$ cat src/rtl/pipe_reg_chain.sv
// Elastic pipeline register: DEPTH valid-tagged stages with collapsing bubbles, stall and flush.
// Optional `PIPE_REG_OCC_EN adds an occupancy output (popcount of the stage valid bits).
module pipe_reg_chain #(
    parameter int WIDTH = 32,
    parameter int DEPTH = 2
) (
    input  logic             clk,
    input  logic             rst,
    input  logic             in_valid,
    input  logic [WIDTH-1:0] in_data,
    output logic             in_ready,
    output logic             out_valid,
    output logic [WIDTH-1:0] out_data,
    input  logic             out_ready,
    input  logic             stall,
    input  logic             flush
`ifdef PIPE_REG_OCC_EN
    ,
    output logic [$clog2(DEPTH+1)-1:0] occupancy
`endif
);

    logic [DEPTH-1:0] v_q, v_d;
    logic [WIDTH-1:0] d_q [DEPTH];
    logic [WIDTH-1:0] d_d [DEPTH];
    logic [DEPTH:0]   rdy;

    // rdy[i] is built from the output side back, so a stage behind a bubble can always advance.
    always_comb begin
        logic r;
        r = out_ready;
        rdy = '0;
        rdy[DEPTH] = out_ready;
        for (int i = DEPTH - 1; i >= 0; i--) begin
            r = ~v_q[i] | r;
            rdy[i] = r;
        end
    end

    always_comb begin
        v_d = v_q;
        d_d = d_q;
        if (flush) begin
            v_d = '0;
        end else if (!stall) begin
            if (rdy[0]) begin
                v_d[0] = in_valid;
                if (in_valid) d_d[0] = in_data;
            end
            for (int i = 1; i < DEPTH; i++) begin
                if (rdy[i]) begin
                    v_d[i] = v_q[i-1];
                    if (v_q[i-1]) d_d[i] = d_q[i-1];
                end
            end
        end
    end

    always_ff @(posedge clk or posedge rst) begin
        if (rst) begin
            v_q <= '0;
            for (int i = 0; i < DEPTH; i++) d_q[i] <= '0;
        end else begin
            v_q <= v_d;
            d_q <= d_d;
        end
    end

    assign in_ready  = rdy[0] & ~stall & ~flush;
    assign out_valid = v_q[DEPTH-1] & ~stall & ~flush;
    assign out_data  = d_q[DEPTH-1];

`ifdef PIPE_REG_OCC_EN
    localparam int OCC_W = $clog2(DEPTH + 1);

    always_comb begin
        occupancy = '0;
        for (int i = 0; i < DEPTH; i++) occupancy = occupancy + OCC_W'(v_q[i]);
    end
`endif

endmodule

$ cat config.mk
export PLATFORM = asap7
export DESIGN_NAME = pipe_reg_chain
export DESIGN_NICKNAME = d
export VERILOG_FILES = /design/src/rtl/pipe_reg_chain.sv
export SDC_FILE = /design/constraint.sdc
export NUM_CORES = 1
export LEC_CHECK = 0
export ABC_AREA = 1
export BUFFER_PORTS_ARGS = -buffer_cell BUFx4_ASAP7_75t_R
export CORE_MARGIN = 1.2
export CORE_UTILIZATION = 55
export CORNER = TC
export CTS_BUF_LIST = BUFx2_ASAP7_75t_R BUFx4_ASAP7_75t_R BUFx8_ASAP7_75t_R
export CTS_CLUSTER_SIZE = 10
export DETAILED_ROUTE_END_ITERATION = 16
export PLACE_DENSITY_LB_ADDON = 0.25
export SETUP_SLACK_MARGIN = 30.0
export SLEW_MARGIN = 20
export SYNTH_ARGS = -nofsm -noshare
export SYNTH_HDL_FRONTEND = slang
export SYNTH_SLANG_ARGS = --single-unit
$ cat constraint.sdc
# times in ps, capacitances in fF
create_clock -name clk -period 422 [get_ports clk]
set_clock_uncertainty 20 [all_clocks]
set_input_delay 0 -clock clk [delete_from_list [all_inputs] [get_ports clk]]
set_output_delay 0 -clock clk [all_outputs]
set_load 0.5 [all_outputs]
$ cat asap7_excerpts/config.mk
# From asap7/config.mk (excerpt)
# The design's config.mk overrides what is set with ?=.
export DONT_USE_CELLS          = *x1p*_ASAP7* *xp*_ASAP7*
export DONT_USE_CELLS          += SDF* ICG*
export IO_PLACER_H             ?= M4
export IO_PLACER_V             ?= M5
export PLACE_DENSITY ?= 0.60
export MIN_ROUTING_LAYER       ?= M2
export MIN_CLK_ROUTING_LAYER   ?= M4
export MAX_ROUTING_LAYER       ?= M7
$ cat asap7_excerpts/tech.lef
# From asap7/lef/asap7_tech_1x_201209.lef (excerpt)
LAYER M1
  TYPE ROUTING ;
  DIRECTION VERTICAL ;
  PITCH 0.036 ;
  WIDTH 0.018 ;
END M1
LAYER M2
  TYPE ROUTING ;
  DIRECTION HORIZONTAL ;
  WIDTH 0.018 ;
  PITCH 0.045 0.036 ;
END M2
LAYER M3
  TYPE ROUTING ;
  DIRECTION VERTICAL ;
  PITCH 0.036 ;
  WIDTH 0.018 ;
END M3
LAYER M4
  TYPE ROUTING ;
  DIRECTION HORIZONTAL ;
  PITCH 0.048 ;
  WIDTH 0.024 ;
END M4
LAYER M5
  TYPE ROUTING ;
  DIRECTION VERTICAL ;
  PITCH 0.048 ;
  WIDTH 0.024 ;
END M5
LAYER M6
  TYPE ROUTING ;
  DIRECTION HORIZONTAL ;
  PITCH 0.064 ;
  WIDTH 0.032 ;
END M6
LAYER M7
  TYPE ROUTING ;
  DIRECTION VERTICAL ;
  PITCH 0.064 ;
  WIDTH 0.032 ;
  TYPE ROUTING ;
  DIRECTION VERTICAL ;
END M7
# From asap7/lef/asap7sc7p5t_28_R_1x_220121a.lef (excerpt)
SITE asap7sc7p5t
  CLASS CORE ;
  SIZE 0.054 BY 0.270 ;
END asap7sc7p5t
$ cat asap7_excerpts/setRC.tcl
# From asap7/setRC.tcl (excerpt)
# kohm/um and fF/um, for estimates until the routed wires are extracted.
set_layer_rc -layer M2 -resistance 4.62311E-02 -capacitance 1.84542E-01
set_layer_rc -layer M3 -resistance 3.63251E-02 -capacitance 1.53955E-01
set_layer_rc -layer M4 -resistance 2.03083E-02 -capacitance 1.89434E-01
set_layer_rc -layer M5 -resistance 1.93005E-02 -capacitance 1.71593E-01
set_layer_rc -layer M6 -resistance 1.18619E-02 -capacitance 1.76146E-01
set_layer_rc -layer M7 -resistance 1.25311E-02 -capacitance 1.47030E-01
set_wire_rc -signal -resistance 3.23151E-02 -capacitance 1.73323E-01
set_wire_rc -clock -resistance 5.13971E-02 -capacitance 1.44549E-01
$ cat asap7_excerpts/cells.lib
/* An excerpt, not the whole library; the values are those that the flow read. Cells: for some kinds
   of gate, the type with the most instances after synthesis of run 1. Some cells of the worst setup
   path after layout of run 1 are included. Delay tables are given for some arcs of that path, cut
   to the rows and columns near its slews and loads. The other tables are samples, cut to their
   first index points. All files have the units and conditions of the first. Everything else is left
   out. */
/* asap7/lib/NLDM/asap7sc7p5t_AO_RVT_TT_nldm_211120.lib.gz */
library (asap7sc7p5t_AO_RVT_TT_nldm_211120) {
  delay_model : table_lookup;
  capacitive_load_unit (1,ff);
  leakage_power_unit : "1pW";
  time_unit : "1ps";
  voltage_unit : "1V";
  nom_temperature : 25;
  nom_voltage : 0.7;
  operating_conditions (PVT_0P7V_25C) {
    process : 1;
    temperature : 25;
    voltage : 0.7;
  }
  lu_table_template (delay_template_7x7_x1) {
    variable_1 : input_net_transition;
    variable_2 : total_output_net_capacitance;
  }
  cell (AOI211x1_ASAP7_75t_R) {
    area : 0.17496;
    pin (Y) {
      direction : output;
      function : "(!A1 * !B * !C) + (!A2 * !B * !C)";
      max_capacitance : 46.08;
      timing () {
        related_pin : "A1";
        timing_sense : negative_unate;
        timing_type : combinational;
        cell_rise (delay_template_7x7_x1) {
          index_1 ("10, 20, 40");
          index_2 ("5.76, 11.52");
          values ( \
            "43.804, 77.0601", \
            "46.0404, 79.3138", \
            "50.1525, 83.4009" \
          );
        }
      }
    }
    pin (A1) {
      direction : input;
      capacitance : 0.821352;
      rise_capacitance : 0.813361;
      fall_capacitance : 0.821352;
    }
    pin (A2) {
      direction : input;
      capacitance : 0.905058;
      rise_capacitance : 0.889274;
      fall_capacitance : 0.905058;
    }
    pin (B) {
      direction : input;
      capacitance : 0.880672;
      rise_capacitance : 0.866963;
      fall_capacitance : 0.880672;
    }
    pin (C) {
      direction : input;
      capacitance : 0.96419;
      rise_capacitance : 0.96419;
      fall_capacitance : 0.96351;
    }
  }
}
/* asap7/lib/NLDM/asap7sc7p5t_INVBUF_RVT_TT_nldm_220122.lib.gz */
library (asap7sc7p5t_INVBUF_RVT_TT_nldm_211120) {
  lu_table_template (delay_template_7x7_x1) {
    variable_1 : input_net_transition;
    variable_2 : total_output_net_capacitance;
  }
  cell (BUFx2_ASAP7_75t_R) {
    area : 0.0729;
    leakage_power () {
      value : 136.426;
    }
    pin (Y) {
      direction : output;
      function : "A";
      max_capacitance : 92.16;
      timing () {
        related_pin : "A";
        timing_sense : positive_unate;
        timing_type : combinational;
        cell_rise (delay_template_7x7_x1) {
          index_1 ("10, 20");
          index_2 ("1.44, 2.88");
          values ( \
            "18.9382, 22.2233", \
            "22.2077, 25.515" \
          );
        }
      }
    }
    pin (A) {
      direction : input;
      capacitance : 0.534279;
      rise_capacitance : 0.534279;
      fall_capacitance : 0.53423;
    }
  }
  cell (INVx1_ASAP7_75t_R) {
    area : 0.04374;
    leakage_power () {
      value : 51.1588;
    }
    pin (Y) {
      direction : output;
      function : "!A";
      max_capacitance : 46.08;
    }
    pin (A) {
      direction : input;
      capacitance : 0.619928;
      rise_capacitance : 0.619928;
      fall_capacitance : 0.619647;
    }
  }
}
/* asap7/lib/NLDM/asap7sc7p5t_OA_RVT_TT_nldm_211120.lib.gz */
library (asap7sc7p5t_OA_RVT_TT_nldm_211120) {
  cell (OAI21x1_ASAP7_75t_R) {
    area : 0.11664;
    leakage_power () {
      value : 140.085;
    }
    pin (Y) {
      direction : output;
      function : "(!A1 * !A2) + (!B)";
      max_capacitance : 46.08;
    }
    pin (A1) {
      direction : input;
      capacitance : 1.1124;
      rise_capacitance : 1.1124;
      fall_capacitance : 1.09705;
    }
    pin (A2) {
      direction : input;
      capacitance : 0.952497;
      rise_capacitance : 0.952497;
      fall_capacitance : 0.952422;
    }
    pin (B) {
      direction : input;
      capacitance : 1.25069;
      rise_capacitance : 1.24855;
      fall_capacitance : 1.25069;
    }
  }
}
/* asap7/lib/NLDM/asap7sc7p5t_SEQ_RVT_TT_nldm_220123.lib */
library (asap7sc7p5t_SEQ_RVT_TT_nldm_220123) {
  lu_table_template (delay_template_7x7) {
    variable_1 : input_net_transition;
    variable_2 : total_output_net_capacitance;
  }
  power_lut_template (passive_power_template_7x1) {
    variable_1 : input_transition_time;
  }
  cell (DFFASRHQNx1_ASAP7_75t_R) {
    area : 0.37908;
    leakage_power () {
      value : 288.555;
    }
    pin (QN) {
      direction : output;
      function : "IQN";
      max_capacitance : 46.08;
      timing () {
        related_pin : "CLK";
        timing_sense : non_unate;
        timing_type : rising_edge;
        cell_rise (delay_template_7x7) {
          index_1 ("20, 40");
          index_2 ("2.88, 5.76");
          values ( \
            "70.0939, 84.197", \
            "75.668, 89.7751" \
          );
        }
      }
    }
    pin (CLK) {
      direction : input;
      capacitance : 0.462899;
      rise_capacitance : 0.462899;
      fall_capacitance : 0.461096;
      internal_power () {
        when : "(!D * !RESETN * !SETN * !QN)";
        rise_power (passive_power_template_7x1) {
          index_1 ("5, 10, 20");
          values ( \
            "0.267014, 0.264108, 0.259228" \
          );
        }
      }
    }
    pin (D) {
      direction : input;
      capacitance : 0.561679;
      rise_capacitance : 0.561679;
      fall_capacitance : 0.558755;
    }
    pin (RESETN) {
      direction : input;
      capacitance : 0.73979;
      rise_capacitance : 0.73979;
      fall_capacitance : 0.737324;
    }
    pin (SETN) {
      direction : input;
      capacitance : 1.07945;
      rise_capacitance : 1.07724;
      fall_capacitance : 1.07945;
    }
    ff (IQN,IQNN) {
      clear : "!SETN";
      clocked_on : "CLK";
      next_state : "!D";
      preset : "!RESETN";
    }
  }
}
/* asap7/lib/NLDM/asap7sc7p5t_SIMPLE_RVT_TT_nldm_211120.lib.gz */
library (asap7sc7p5t_SIMPLE_RVT_TT_nldm_211120) {
  lu_table_template (delay_template_7x7_x1) {
    variable_1 : input_net_transition;
    variable_2 : total_output_net_capacitance;
  }
  power_lut_template (power_template_7x7_x1) {
    variable_1 : input_transition_time;
    variable_2 : total_output_net_capacitance;
  }
  cell (NAND2x1_ASAP7_75t_R) {
    area : 0.08748;
    leakage_power () {
      value : 91.2355;
    }
    pin (Y) {
      direction : output;
      function : "(!A) + (!B)";
      max_capacitance : 46.08;
      timing () {
        related_pin : "B";
        timing_sense : negative_unate;
        timing_type : combinational;
        cell_fall (delay_template_7x7_x1) {
          index_1 ("80, 160");
          index_2 ("0.72, 1.44, 2.88");
          values ( \
            "15.9811, 21.3879, 30.0204", \
            "19.2702, 26.6206, 38.4652" \
          );
        }
      }
      internal_power () {
        related_pin : "B";
        rise_power (power_template_7x7_x1) {
          index_1 ("5, 10, 20");
          index_2 ("0.72, 1.44");
          values ( \
            "0.193895, 0.201608", \
            "0.186267, 0.19231", \
            "0.178721, 0.183319" \
          );
        }
      }
    }
    pin (A) {
      direction : input;
      capacitance : 0.990183;
      rise_capacitance : 0.990183;
      fall_capacitance : 0.953971;
    }
    pin (B) {
      direction : input;
      capacitance : 0.990331;
      rise_capacitance : 0.988843;
      fall_capacitance : 0.990331;
    }
  }
  cell (NOR2x2_ASAP7_75t_R) {
    area : 0.1458;
    pin (Y) {
      direction : output;
      function : "(!A * !B)";
      max_capacitance : 92.16;
      timing () {
        related_pin : "A";
        timing_sense : negative_unate;
        timing_type : combinational;
        cell_fall (delay_template_7x7_x1) {
          index_1 ("40, 80, 160");
          index_2 ("1.44, 2.88");
          values ( \
            "18.053, 21.9103", \
            "24.284, 29.2631", \
            "32.8852, 39.7277" \
          );
        }
      }
    }
    pin (A) {
      direction : input;
      capacitance : 1.93079;
      rise_capacitance : 1.86264;
      fall_capacitance : 1.93079;
    }
    pin (B) {
      direction : input;
      capacitance : 2.05083;
      rise_capacitance : 2.05083;
      fall_capacitance : 2.04352;
    }
  }
}
Word-level counts from Yosys, hierarchy flattened
Index checks and enable logic that the tools add are counted.
{"block": "op_classes", "add_sub_neg": 0, "multipliers": 0, "n_div": 0, "order_cmp": 0, "n_eq_ne": 1, "shift": 0, "mux": 4, "bitwise": 10, "reduce_logical": 6}
{"operator": "AND reduction 4 bit", "n": 2}
{"operator": "AND 1 bit", "n": 4}
{"operator": "two-way mux 2 bit", "n": 2}
{"operator": "NOT 1 bit", "n": 4}
{"operator": "AND reduction 2 bit", "n": 2}
{"operator": "nonzero test 2 bit", "n": 2}
{"operator": "two-way mux 1 bit", "n": 2}
{"operator": "!= test 2 x 1 -> 1 bit, second input constant", "n": 1}
{"operator": "OR 1 bit", "n": 2}
{"block": "word_totals", "ff_bits": 66, "latchBits": 0, "mem_bits_rw": 0, "rom_bits": 0, "inputBits": 38, "output_inout_bits": 34, "wordCells": 25, "memories": 0}

Logic depth before layout (Yosys ltp)
Gate-level depths: netlist of run 1.
{"block": "logic_depth", "depth_word": 6, "depth_mapped": 7}

Worst setup path before layout of run 1
Ideal clock, no wire load.
{"block": "synth_timing", "kind": "register to register", "start": "register v_q[1]", "end": "register d_q[50] in the netlist's numbering", "setup_time_ps": 21.6, "t_arrival_ps": 209.9, "required_time_ps": 380.4, "setup_slack_ps": 170.5, "stages_incl_launch_ff": 6, "period_less_slack_ps": 251.5, "path_cell_list": "DFFASRHQNx1 -> NOR2x2 -> AOI211x1 -> BUFx6f -> NAND2x2 -> NAND2x2"}
{"block": "synth_via", "elab_chain_cells": 4}
{"item": "from (decl)", "line": "23", "source": "logic [DEPTH-1:0] v_q, v_d;"}
{"item": "from (signal assigned)", "line": "64", "source": "v_q <= v_d;"}
{"item": "NOT 1 bit", "line": "35", "source": "r = ~v_q[i] | r;"}
{"item": "OR 1 bit (2 in a row)", "line": "35"}
{"item": "AND reduction 4 bit (no line)"}
{"item": "to (signal assigned)", "line": "65", "source": "d_q <= d_d;"}
{"item": "to (decl)", "line": "24", "source": "logic [WIDTH-1:0] d_q [DEPTH];"}
No other way between the ends.
A chain may end at the register's enable or synchronous reset.

Worst setup path in the final report of run 1
{"block": "layout_timing", "start": "register v_q[1]", "end": "register d_q[62] in the netlist's numbering"}
Same word-level chain as after synthesis.

The excerpt's cells in the synthesized netlist of run 1
{"lib_cell": "NAND2x1", "n": 79, "area_um2": 6.911}
{"lib_cell": "INVx1", "n": 69, "area_um2": 3.018}
{"lib_cell": "DFFASRHQNx1", "n": 66, "area_um2": 25.019}
{"lib_cell": "BUFx2", "n": 39, "area_um2": 2.843}
{"lib_cell": "OAI21x1", "n": 33, "area_um2": 3.849}
{"lib_cell": "AOI211x1", "n": 1, "area_um2": 0.175}
{"lib_cell": "NOR2x2", "n": 1, "area_um2": 0.146}
{"lib_cell": "other types (10)", "n": 71, "area_um2": 7.946}
{"lib_cell": "total", "n": 359, "area_um2": 49.907}

Cell delays on the worst setup path of the routed design of run 1
Extracted parasitics: loads include the wires, and delays are computed at the effective capacitance, not at the whole load.
{"block": "layout_launch", "kind": "register to register", "launch_clk_at_ps": 62.3}
{"lib_cell": "DFFASRHQNx1", "arc": "CLK -> QN", "edges": "rise -> rise", "input_wire_delay_ps": 0.0, "input_transition_ps": 33.8, "fanout": 3, "load_cap_fF": 4.18, "cell_delay_ps": 80.1}
{"lib_cell": "NOR2x2", "arc": "A -> Y", "edges": "rise -> fall", "input_wire_delay_ps": 0.4, "input_transition_ps": 51.8, "fanout": 2, "load_cap_fF": 1.92, "cell_delay_ps": 21.3}
{"lib_cell": "AOI211x1", "arc": "A1 -> Y", "edges": "fall -> rise", "input_wire_delay_ps": 0.1, "input_transition_ps": 20.8, "fanout": 7, "load_cap_fF": 8.33, "cell_delay_ps": 60.7}
{"lib_cell": "BUFx6f", "arc": "A -> Y", "edges": "rise -> rise", "input_wire_delay_ps": 0.9, "input_transition_ps": 118.4, "fanout": 27, "load_cap_fF": 42.53, "cell_delay_ps": 57.2}
{"lib_cell": "NAND2x1", "arc": "B -> Y", "edges": "rise -> fall", "input_wire_delay_ps": 13.7, "input_transition_ps": 85.9, "fanout": 1, "load_cap_fF": 0.92, "cell_delay_ps": 17.7}
{"lib_cell": "BUFx2", "arc": "A -> Y", "edges": "fall -> fall", "input_wire_delay_ps": 0.1, "input_transition_ps": 22.6, "fanout": 1, "load_cap_fF": 1.29, "cell_delay_ps": 24.3}
{"lib_cell": "NAND2x1", "arc": "B -> Y", "edges": "fall -> rise", "input_wire_delay_ps": 0.1, "input_transition_ps": 9.3, "fanout": 1, "load_cap_fF": 0.79, "cell_delay_ps": 10.2}
{"lib_cell": "BUFx2", "arc": "A -> Y", "edges": "rise -> rise", "input_wire_delay_ps": 0.1, "input_transition_ps": 18.2, "fanout": 1, "load_cap_fF": 0.68, "cell_delay_ps": 19.9}
{"block": "layout_path_end", "t_arrival_ps": 369.1, "required_time_ps": 448.0, "setup_slack_ps": 78.9}

==> key figures, run 1 <==
Run status
  – Outcome: finished clean

Cells and area
  – Diodes inserted: 0
  – Sequential standard cell area: 25.0 µm²
  – P&R area growth vs syn: 42.0%
  – Non-filler cells in the finished layout: ~700
  – Multi-input logic area: 17.8 µm²
  – # fillers: 393
  – Summed area of non-filler cells in the final layout: 70.9 µm²
  – Final core area utilization: 81.7%
  – Layout cell share with drive strength beyond 1: about half
  – Number of nets in the layout: around 650

Worst setup path
  – CP required: between 400 and 500 ps
  – Cell depth of the worst setup path: 7
  – Flop2flop setup slack: 79 ps
  – Worst path top cell family by delay: buffers and inverters
  – Sum of buffers and inverters on the critical path: 3
  – Cell count of the worst reg-to-reg path: 7
  – Reg2reg start: v_q[1]
  – Cell chain of the critical path: NOR2x2 > AOI211x1 > BUFx6f > NAND2x1 > BUFx2 > NAND2x1 > BUFx2
  – Max stage delay on crit path: 80 ps
  – CP Launch Point: v_q[1]
  – Critical path endpoint category: flip-flop
  – Critical-path maximum fanout: 27
  – Signal arrival time at the worst endpoint: 369 ps
  – Sort of element at the start of the critical path: flip-flop
  – Slowest-stage cell, CP: DFFASRHQNx1
  – Critical Setup Path Class: reg -> reg

Clock network
  – Clock slew seen by the registers of the worst setup and hold paths: 34 ps
  – Count of H-tree levels built during CTS: 3
  – Cts repair resizes: 0
  – Cts bufs inserted: 9
  – CTS sink count: 66
  – Worst skew pair latency: roughly 62 ps
  – Clock tree from TritonCTS: done
  – Root cell of the clock tree: BUFx2
  – Clock tree buffer depth: 2

Power
  – Int Power: 0.393 mW
  – Clock share of power: 22.8%
  – Part of the power in combinational logic: 35.6%
  – Power density relative to cell area: 7880 nW/µm²
  – Post-layout total power: 0.558 mW
  – Switching share of total power: between 20% and 30%
  – Net switching component of the power: 0.165 mW
  – Static Leakage: 51.8 nW
  – Worst IR drop on VDD: 0.00285 V
  – Part of the total power dissipated in sequential elements: 41.6%

Logic synthesis
  – Adder and majority cell fraction of the synthesized area: 0%
  – Netlist area before placement: 49.9 µm²
  – Most used standard cell by instance count after synthesis: NAND2x1
  – Count of unique library cells instantiated by Yosys: 17
  – XOR/XNOR Fraction of Synth Area: 0%
  – Share of the synthesized area in compound gates (AO/OA/AOI/OAI): 15.0%
  – Fraction of post-synthesis cell area in the top cell type by area: 50.1%
  – Post-synthesis simple-gate area fraction: 20.7%
  – Most instantiated cells after synthesis: 79 x NAND2x1, 69 x INVx1, 66 x DFFASRHQNx1, 39 x BUFx2, 33 x OAI21x1
  – Post-Synthesis Cells: 359
  – Flop and latch count out of synthesis: 66
  – Post-synthesis async set-or-reset flop share: 100%
  – Dominant register cell in the synthesized netlist: DFFASRHQNx1
  – Area contributors post-synth: DFFASRHQNx1 50%, NAND2x1 14%, OAI21x1 7.7%, OA21x2 6.5%, INVx1 6.0%
  – Cell taking the most area after synthesis: DFFASRHQNx1
  – Synthesized area per cell: 0.139 µm²
  – Dominant combinational cell family by area after synthesis: simple AND/OR/NAND/NOR gates
  – Sequential element share of the synthesized area: 50.1%
  – Yosys warning total: 1

STA
  – Setup TNS Final: 0 ps
  – Transition time of the tightest slew-check pin: 147 ps
  – Count of final setup violators: 0
  – Final hold vios: 0
  – Setup repair after global routing missed its margin: no
  – Worst slew slack as a fraction of its limit: 54.2%
  – Crit share post-route: 81.3%
  – Clock period minus worst slack: 343 ps
  – Achievable clock frequency: 2910 MHz
  – Post-route worst setup slack: 78.9 ps
  – Total count of max-transition violations in the final report: 0
  – Post-route worst hold slack: 6.48 ps

Place
  – GP Congestion: 0.543
  – Cell area after placement: 58.8 µm²
  – Hpwl dp: 599 µm
  – Pre-CTS setup slack: roughly 120 ps
  – Number of port buffers: 71
  – DP Cell Count: 521

Min path
  – Worst min-delay path category: in -> reg
  – Hold path startpoint: in_data[29]
  – Hold-critical path depth: 7

Global routing
  – Global route overflow: 0
  – First-pass GRT wire length: ~1600 µm
  – Maximum number of pins on one net before global-route repair: 42
  – Gr usage total: between 8 and 9%
  – Number of global-route vias before repair: 3663

Routing
  – Detailed-route via count: 3773
  – Iteration-0 DRC count of the detailed router: 76
  – First-pass DRT Iterations: 3
  – Total DRC errors in the routed layout: 0
  – Average wire per standard cell: 1.48 µm
  – Final routed wirelength across all metal layers: ~1000 µm
  – Number of vias per cell: 5.55
  – Post-route antenna net violation count: 0

Die
  – Core Box Area: 86.8 µm²
  – Die width: 11.9 µm
  – Full die area: 142 µm²
  – Count of pins on the block boundary: 72
  – Effective utilization at floorplan: 57.5%
  – Placement row count: 34
  – Height of the chip: 11.9 µm

Flow run
  – Max-capacitance violation count: 0
==> power groups by stage <==
stage	Clock (mW)	Combinational (mW)	Sequential, mW
detailed placement	0	0.167	0.238
global placement	0	0.166	0.237
floorplan	0	0.128	0.236
CTS	0.127	0.191	0.232
global route	0.134	0.209	0.234
finish	0.127	0.198	0.232
==> metal layers <==
| layer | share of wire [%] | GRT usage (%) | wire (µm) | vias up |
|---|---|---|---|---|
| M1 | - | - | - | 1458 |
| M2 | 32 | 17.2 | 318 | 2011 |
| M3 | 53 | 19.1 | 534 | 250 |
| M4 | 9.8 | 2.39 | 99 | 54 |
| M5 | 5.5 | 3.63 | 55 | 0 |
| M6 | 0 | 0 | 0 | 0 |
| M7 | 0 | 0 | 0 | - |
==> flip-flops by register name, summed over array words and instances, names as in the netlist <==
| signal | cells |
|---|---|
| v_q | 2 |
| out_data | 32 |
| d_q | 32 |
==> kinds of logic after synthesis <==
group	after synthesis
DFF	66
buffers and inverters	120
other	1
and+or+nand+nor	104
AOI/OAI and AO/OA	68
==> cells in the final DEF, fill, tap and decap left out <==
cell type / synthesis / layout
NOR2x1: 3 / 3
AND2x2: 1 / 1
AOI211x1: 1 / 1
AO21x1: 2 / 2
BUFx8: 0 / 5
BUFx3: 4 / 4
OAI21x1: 33 / 33
OA21x2: 32 / 32
BUFx4: 0 / 71
NOR2x2: 1 / 1
TIEHIx1: 1 / 66
BUFx6f: 3 / 2
BUFx2: 39 / 153
DFFASRHQNx1: 66 / 66
INVx1: 69 / 68
NAND2x1: 79 / 79
INVx2: 3 / 5
NAND2x2: 20 / 20
==> path summary, 6_finish.rpt <==
path | end
max | d_q[62]
min | d_q[61]
max reg2reg | d_q[62]
min reg2reg | out_data[18]
max in group asynchronous | d_q[40]
min in group asynchronous | d_q[41]
==> final cells by class <==
type	count	area share (%)
clock inverter	1	0.0823
sequential	66	35.3
clock buffer	15	2.26
tie	66	4.07
tap	68	2.80
inverter	72	4.53
timing repair buffer	220	25.8
multi-input combinational	172	25.1
==> worst register-to-register path, delay by kind of cell (launching register included) <==
kind,cells,stage delay (ps)
buffers and inverters,3,102
DFF,1,80
and+or+nand+nor,3,63
AOI/OAI and AO/OA,1,61
==> repair_timing <==
| item | 4_1_cts | 5_1_grt |
|---|---|---|
| hold endpoints to repair | 74 | 47 |
| setup buffers | 0 | 0 |
| hold buffers | 108 | 35 |
No activity file was read; power rests on OpenSTA's default activity.
==> inputs of run 2 (changes only) <==
==> constraint.sdc (replaced) <==
# times in ps, capacitances in fF
create_clock -name clk -period 360 [get_ports clk]
set_clock_uncertainty 20 [all_clocks]
set_input_delay 0 -clock clk [delete_from_list [all_inputs] [get_ports clk]]
set_output_delay 0 -clock clk [all_outputs]
set_load 0.5 [all_outputs]
==> key figures, run 2 (synthesis results as in run 1) <==
Clock network
  – Clock tree from TritonCTS: done
  – Root cell of the clock tree: BUFx2
  – Clock slew seen by the registers of the worst setup and hold paths: 35 ps
  – Clock tree buffer depth: 2
  – Cts bufs inserted: 9
  – CTS sink count: 66
  – Worst skew pair latency: approximately 62 ps
  – Cts repair resizes: 0
  – Count of H-tree levels built during CTS: 3

Global routing
  – Number of global-route vias before repair: 3575
  – Maximum number of pins on one net before global-route repair: 41
  – First-pass GRT wire length: about 1500 µm
  – Global route overflow: 0
  – Gr usage total: under 10%

Cells and area
  – Most frequent standard cell in the layout excluding fill and tap cells: BUFx2
  – Layout cell share with drive strength beyond 1: 48.3%
  – Summed area of non-filler cells in the final layout: approximately 71 µm²
  – Final core area utilization: 81.4%
  – Number of nets in the layout: 648
  – Diodes inserted: 0
  – P&R area growth vs syn: 41.5%
  – Most frequent cells in the layout: 154 x BUFx2, 79 x NAND2x1, 71 x BUFx4

Die
  – Effective utilization at floorplan: 57.5%
  – Count of pins on the block boundary: between 70 and 80
  – Core Box Area: 86.8 µm²
  – Placement row count: 34
  – Height of the chip: between 10 and 15 µm
  – Full die area: between 100 and 150 µm²
  – Die width: 11.9 µm

Routing
  – Number of vias per cell: 5.37
  – Average wire per standard cell: roughly 1.4 µm
  – DR WL M3: 527 µm
  – Final routed wirelength across all metal layers: ~980 µm
  – Amount of wire on M4 after detailed routing: 87 µm
  – Total DRC errors in the routed layout: 0
  – Sum of routed wire segments on M2: approximately 320 µm
  – Detailed-route via count: between 3000 and 4000
  – Post-route antenna net violation count: 0
  – First-pass DRT Iterations: 4
  – Top routing layer used: M5
  – Iteration-0 DRC count of the detailed router: 55

Run status
  – Outcome: finished clean

Worst setup path
  – Top cell by count, worst path: NAND2x1
  – Max stage delay on crit path: between 80 and 90 ps
  – CP required: ~340 ps
  – Critical-path maximum fanout: 18
  – Sort of element at the start of the critical path: flip-flop
  – Sum of buffers and inverters on the critical path: 3
  – Critical path endpoint category: output port
  – Worst path top cell family by delay: buffers and inverters
  – Signal arrival time at the worst endpoint: ~290 ps
  – Cell chain of the critical path: NOR2x2 > NAND2x1 > NAND2x1 > BUFx3 > INVx1 > BUFx4
  – Critical Setup Path Class: reg -> out
  – Slowest-stage cell, CP: DFFASRHQNx1

STA
  – Setup TNS Final: 0 ps
  – Clock period minus worst slack: 308 ps
  – Setup repair after global routing missed its margin: no
  – Achievable clock frequency: roughly 3200 MHz
  – Transition time of the tightest slew-check pin: 141 ps
  – Post-route worst hold slack: 4.94 ps
  – Total count of max-transition violations in the final report: 0
  – Final hold vios: 0
  – Crit share post-route: 85.6%
  – Count of final setup violators: 0
  – Worst slew slack as a fraction of its limit: 56.1%

Place
  – GP Congestion: ~0.53
  – Number of port buffers: 71
  – Hpwl dp: 602 µm
  – Cell area after placement: 58.9 µm²

Power
  – Post-layout total power: 0.624 mW
  – Static Leakage: ~51 nW
  – Power density relative to cell area: 8840 nW/µm²
  – Worst IR drop on VDD: 0.00345 V

Flow run
  – Max-capacitance violation count: 0

Min path
  – Worst min-delay path category: in -> reg
run 2: cell types whose count changed in the layout (fill, tap and decap cells not counted), sizes merged:
cell,delta
INV,+4
BUF,-1
run 2: per-layer routing:
metal,vias to the layer above,track usage (%)
M7,-,0
M4,55,2.56
M2,1946,16.5
M3,200,18.9
M5,0,2.76
M1,1464,-
M6,0,0
run 2: worst min-delay path: cells and delay by family:
family	cells	cell delay, ps
simple gates	2	17
buf+inv	5	91
run 2: per-stage QoR:
stage               setup slack, ps  instances
finish                         51.7        683
global route                   40.2        683
CTS                            56.0        651
detailed placement             78.7        523
global placement               89.2        523
floorplan                       108        424
run 2: final timing paths:
kind,start,end,slack (ps),cells after the start
max,v_q[1],in_ready,52,6
min,in_data[10],d_q[42],5,7
max reg2reg,v_q[1],out_data[27],59,6
min reg2reg,d_q[50],out_data[18],42,2
max in group asynchronous,rst,out_data[11],212,7
min in group asynchronous,rst,out_data[9],10,6
run 2: cell type report:
| class | instances | area (µm²) |
|---|---|---|
| Multi-Input combinational cell | 172 | 17.8 |
| Clock inverter | 5 | 0.350 |
| Fill cell | 412 | 16.1 |
| Timing Repair Buffer | 223 | 18.5 |
| Inverter | 72 | 3.21 |
| Tie cell | 66 | 2.89 |
| Clock buffer | 11 | 0.904 |
| Sequential cell | 66 | 25.0 |
| Tap cell | 68 | 1.98 |
run 2: report_power, final:
part           switching [mW]  internal (mW)
sequential             0.0220          0.250
combinational          0.0965          0.136
clock                  0.0775         0.0419
total                   0.196          0.428
run 2: what timing repair did:
item | CTS | global route
setup buffers | 0 | 0
hold buffers | 112 | 32
hold endpoints to repair | 73 | 46
==> inputs of run 3 (changes only) <==
--- a/config.mk
+++ b/config.mk
@@ -13,7 +13,9 @@
 export CTS_BUF_LIST = BUFx2_ASAP7_75t_R BUFx4_ASAP7_75t_R BUFx8_ASAP7_75t_R
 export CTS_CLUSTER_SIZE = 10
 export DETAILED_ROUTE_END_ITERATION = 16
+export GPL_TIMING_DRIVEN = 1
 export PLACE_DENSITY_LB_ADDON = 0.25
+export RECOVER_POWER = 50
 export SETUP_SLACK_MARGIN = 30.0
 export SLEW_MARGIN = 20
 export SYNTH_ARGS = -nofsm -noshare
==> key figures, run 3 (synthesis results as in run 1) <==
Run status
  – Outcome: finished clean

Place
  – Hpwl dp: 602 µm
  – GP Congestion: 0.527
  – Cell area after placement: 58.9 µm²
  – Number of port buffers: 71

Flow run
  – Max-capacitance violation count: 0

Clock network
  – Clock tree from TritonCTS: done
  – Root cell of the clock tree: BUFx2
  – Number of hold buffers added after cts: 112
  – Worst skew pair latency: 62 ps
  – Count of H-tree levels built during CTS: 3
  – Clock slew seen by the registers of the worst setup and hold paths: 35 ps
  – Post-CTS Repair Setup Buffers: 0
  – Cts repair resizes: 0
  – CTS sink count: 66
  – Clock tree buffer depth: 2
  – Cts bufs inserted: 9

Routing
  – Post-route antenna net violation count: 0
  – First-pass DRT Iterations: 4
  – Final routed wirelength across all metal layers: 979 µm
  – Number of vias per cell: roughly 5.4
  – Total DRC errors in the routed layout: 0
  – Detailed-route via count: 3669
  – Iteration-0 DRC count of the detailed router: 55
  – Average wire per standard cell: 1.43 µm

Worst setup path
  – Capture point of the worst path: in_ready
  – Sort of element at the start of the critical path: flip-flop
  – Critical path endpoint category: output port
  – Reg2reg end: out_data[27]
  – Flop2flop setup slack: approximately 60 ps
  – Reg2reg start: v_q[1]
  – Critical-path maximum fanout: 18
  – CP required: 340 ps
  – CP Launch Point: v_q[1]
  – Cell count of the worst reg-to-reg path: 6
  – Critical Setup Path Class: reg -> out
  – Signal arrival time at the worst endpoint: around 290 ps

STA
  – Total count of max-transition violations in the final report: 0
  – Final hold vios: 0
  – Setup repair after global routing missed its margin: no
  – Crit share post-route: 85.6%
  – Transition time of the tightest slew-check pin: 214 ps
  – Clock period minus worst slack: 308 ps
  – Setup TNS Final: 0 ps
  – Achievable clock frequency: 3240 MHz
  – Worst slew slack as a fraction of its limit: between 30 and 40%
  – Count of final setup violators: 0

Cells and area
  – # fillers: 415
  – Number of nets in the layout: 648
  – P&R area growth vs syn: 41.4%
  – Sequential standard cell area: 25.0 µm²
  – Most frequent cells in the layout: 155 x BUFx2, 79 x NAND2x1, 71 x BUFx4
  – Most frequent standard cell in the layout excluding fill and tap cells: BUFx2
  – Layout cell share with drive strength beyond 1: 48.1%
  – Multi-input logic area: 17.8 µm²
  – Summed area of non-filler cells in the final layout: 70.6 µm²
  – Diodes inserted: 0

Global routing
  – Global route overflow: 0
  – Global routing's busiest layer: M3
  – M4 routing resource usage after global routing: ~2.6%
  – First-pass GRT wire length: 1540 µm
  – M3 capacity usage during global routing: between 10% and 20%
  – Number of global-route vias before repair: around 3600
  – Gr usage total: 8.41%
  – Maximum number of pins on one net before global-route repair: slightly above 40
  – GRT M2 Usage: 16.5%

Power
  – Power density relative to cell area: 8840 nW/µm²
  – Static Leakage: 51.1 nW
  – Worst IR drop on VDD: about 0.0034 V

Die
  – Core Box Area: about 87 µm²
  – Effective utilization at floorplan: between 50 and 60%
  – Height of the chip: 11.9 µm
  – Full die area: 142 µm²
  – Count of pins on the block boundary: 72
  – Die width: 11.9 µm
  – Placement row count: 34

Min path
  – Worst min-delay path category: in -> reg
-- run 3: worst min-delay path by stage --
stage | start | endpoint | slack [ps] | cells after the start
global placement | in_data[29] | d_q[61] | 12 | 3
floorplan | in_data[18] | d_q[50] | -15 | 2
finish | in_data[10] | d_q[42] | 5 | 7
detailed placement | in_data[27] | d_q[59] | 12 | 3
CTS | in_data[24] | d_q[56] | -60 | 3
global route | in_data[5] | d_q[37] | 0.8 | 7
-- run 3: final cells by class --
cell class,count,share of cell area [%]
clock inverters,5,0.496
multi-input cells,172,25.2
repair buffers,223,26.1
inverters,72,4.53
tie cells,66,4.09
well taps,68,2.81
flip-flops and latches,66,35.5
clock buffers,11,1.28
-- run 3: per-stage QoR --
step / utilization (%) / instances / hold WS, ps / power, mW / setup slack, ps
6_report: 81.3 / 683 / 4.94 / 0.624 / 51.7
5_1_grt: 81.3 / 683 / 0.769 / 0.646 / 40.2
4_1_cts: 78.7 / 651 / -59.6 / 0.618 / 56.0
3_5_place_dp: 67.9 / 523 / 11.9 / 0.475 / 78.7
3_3_place_gp: 67.9 / 523 / 11.5 / 0.472 / 89.2
2_1_floorplan: - / 424 / -14.7 / 0.426 / 108
-- run 3: routing by layer --
metal	wire length (µm)	up-vias	part of all wire (%)
M7	0	-	0
M6	0	0	0
M5	44	0	4.5
M4	87	55	8.9
M3	527	202	54
M2	320	1948	33
M1	-	1464	-
-- run 3: power by group --
part | switching (mW) | internal, mW
Combinational | 0.0964 | 0.136
Clock | 0.0775 | 0.0419
Sequential | 0.0221 | 0.250
-- run 3: worst max-delay path, cell delays in order (launching register included) --
cell and delay [ps]:
DFFASRHQNx1 84, NOR2x2 20, NAND2x1 12, NAND2x1 16
BUFx3 46, INVx1 16, BUFx4 28
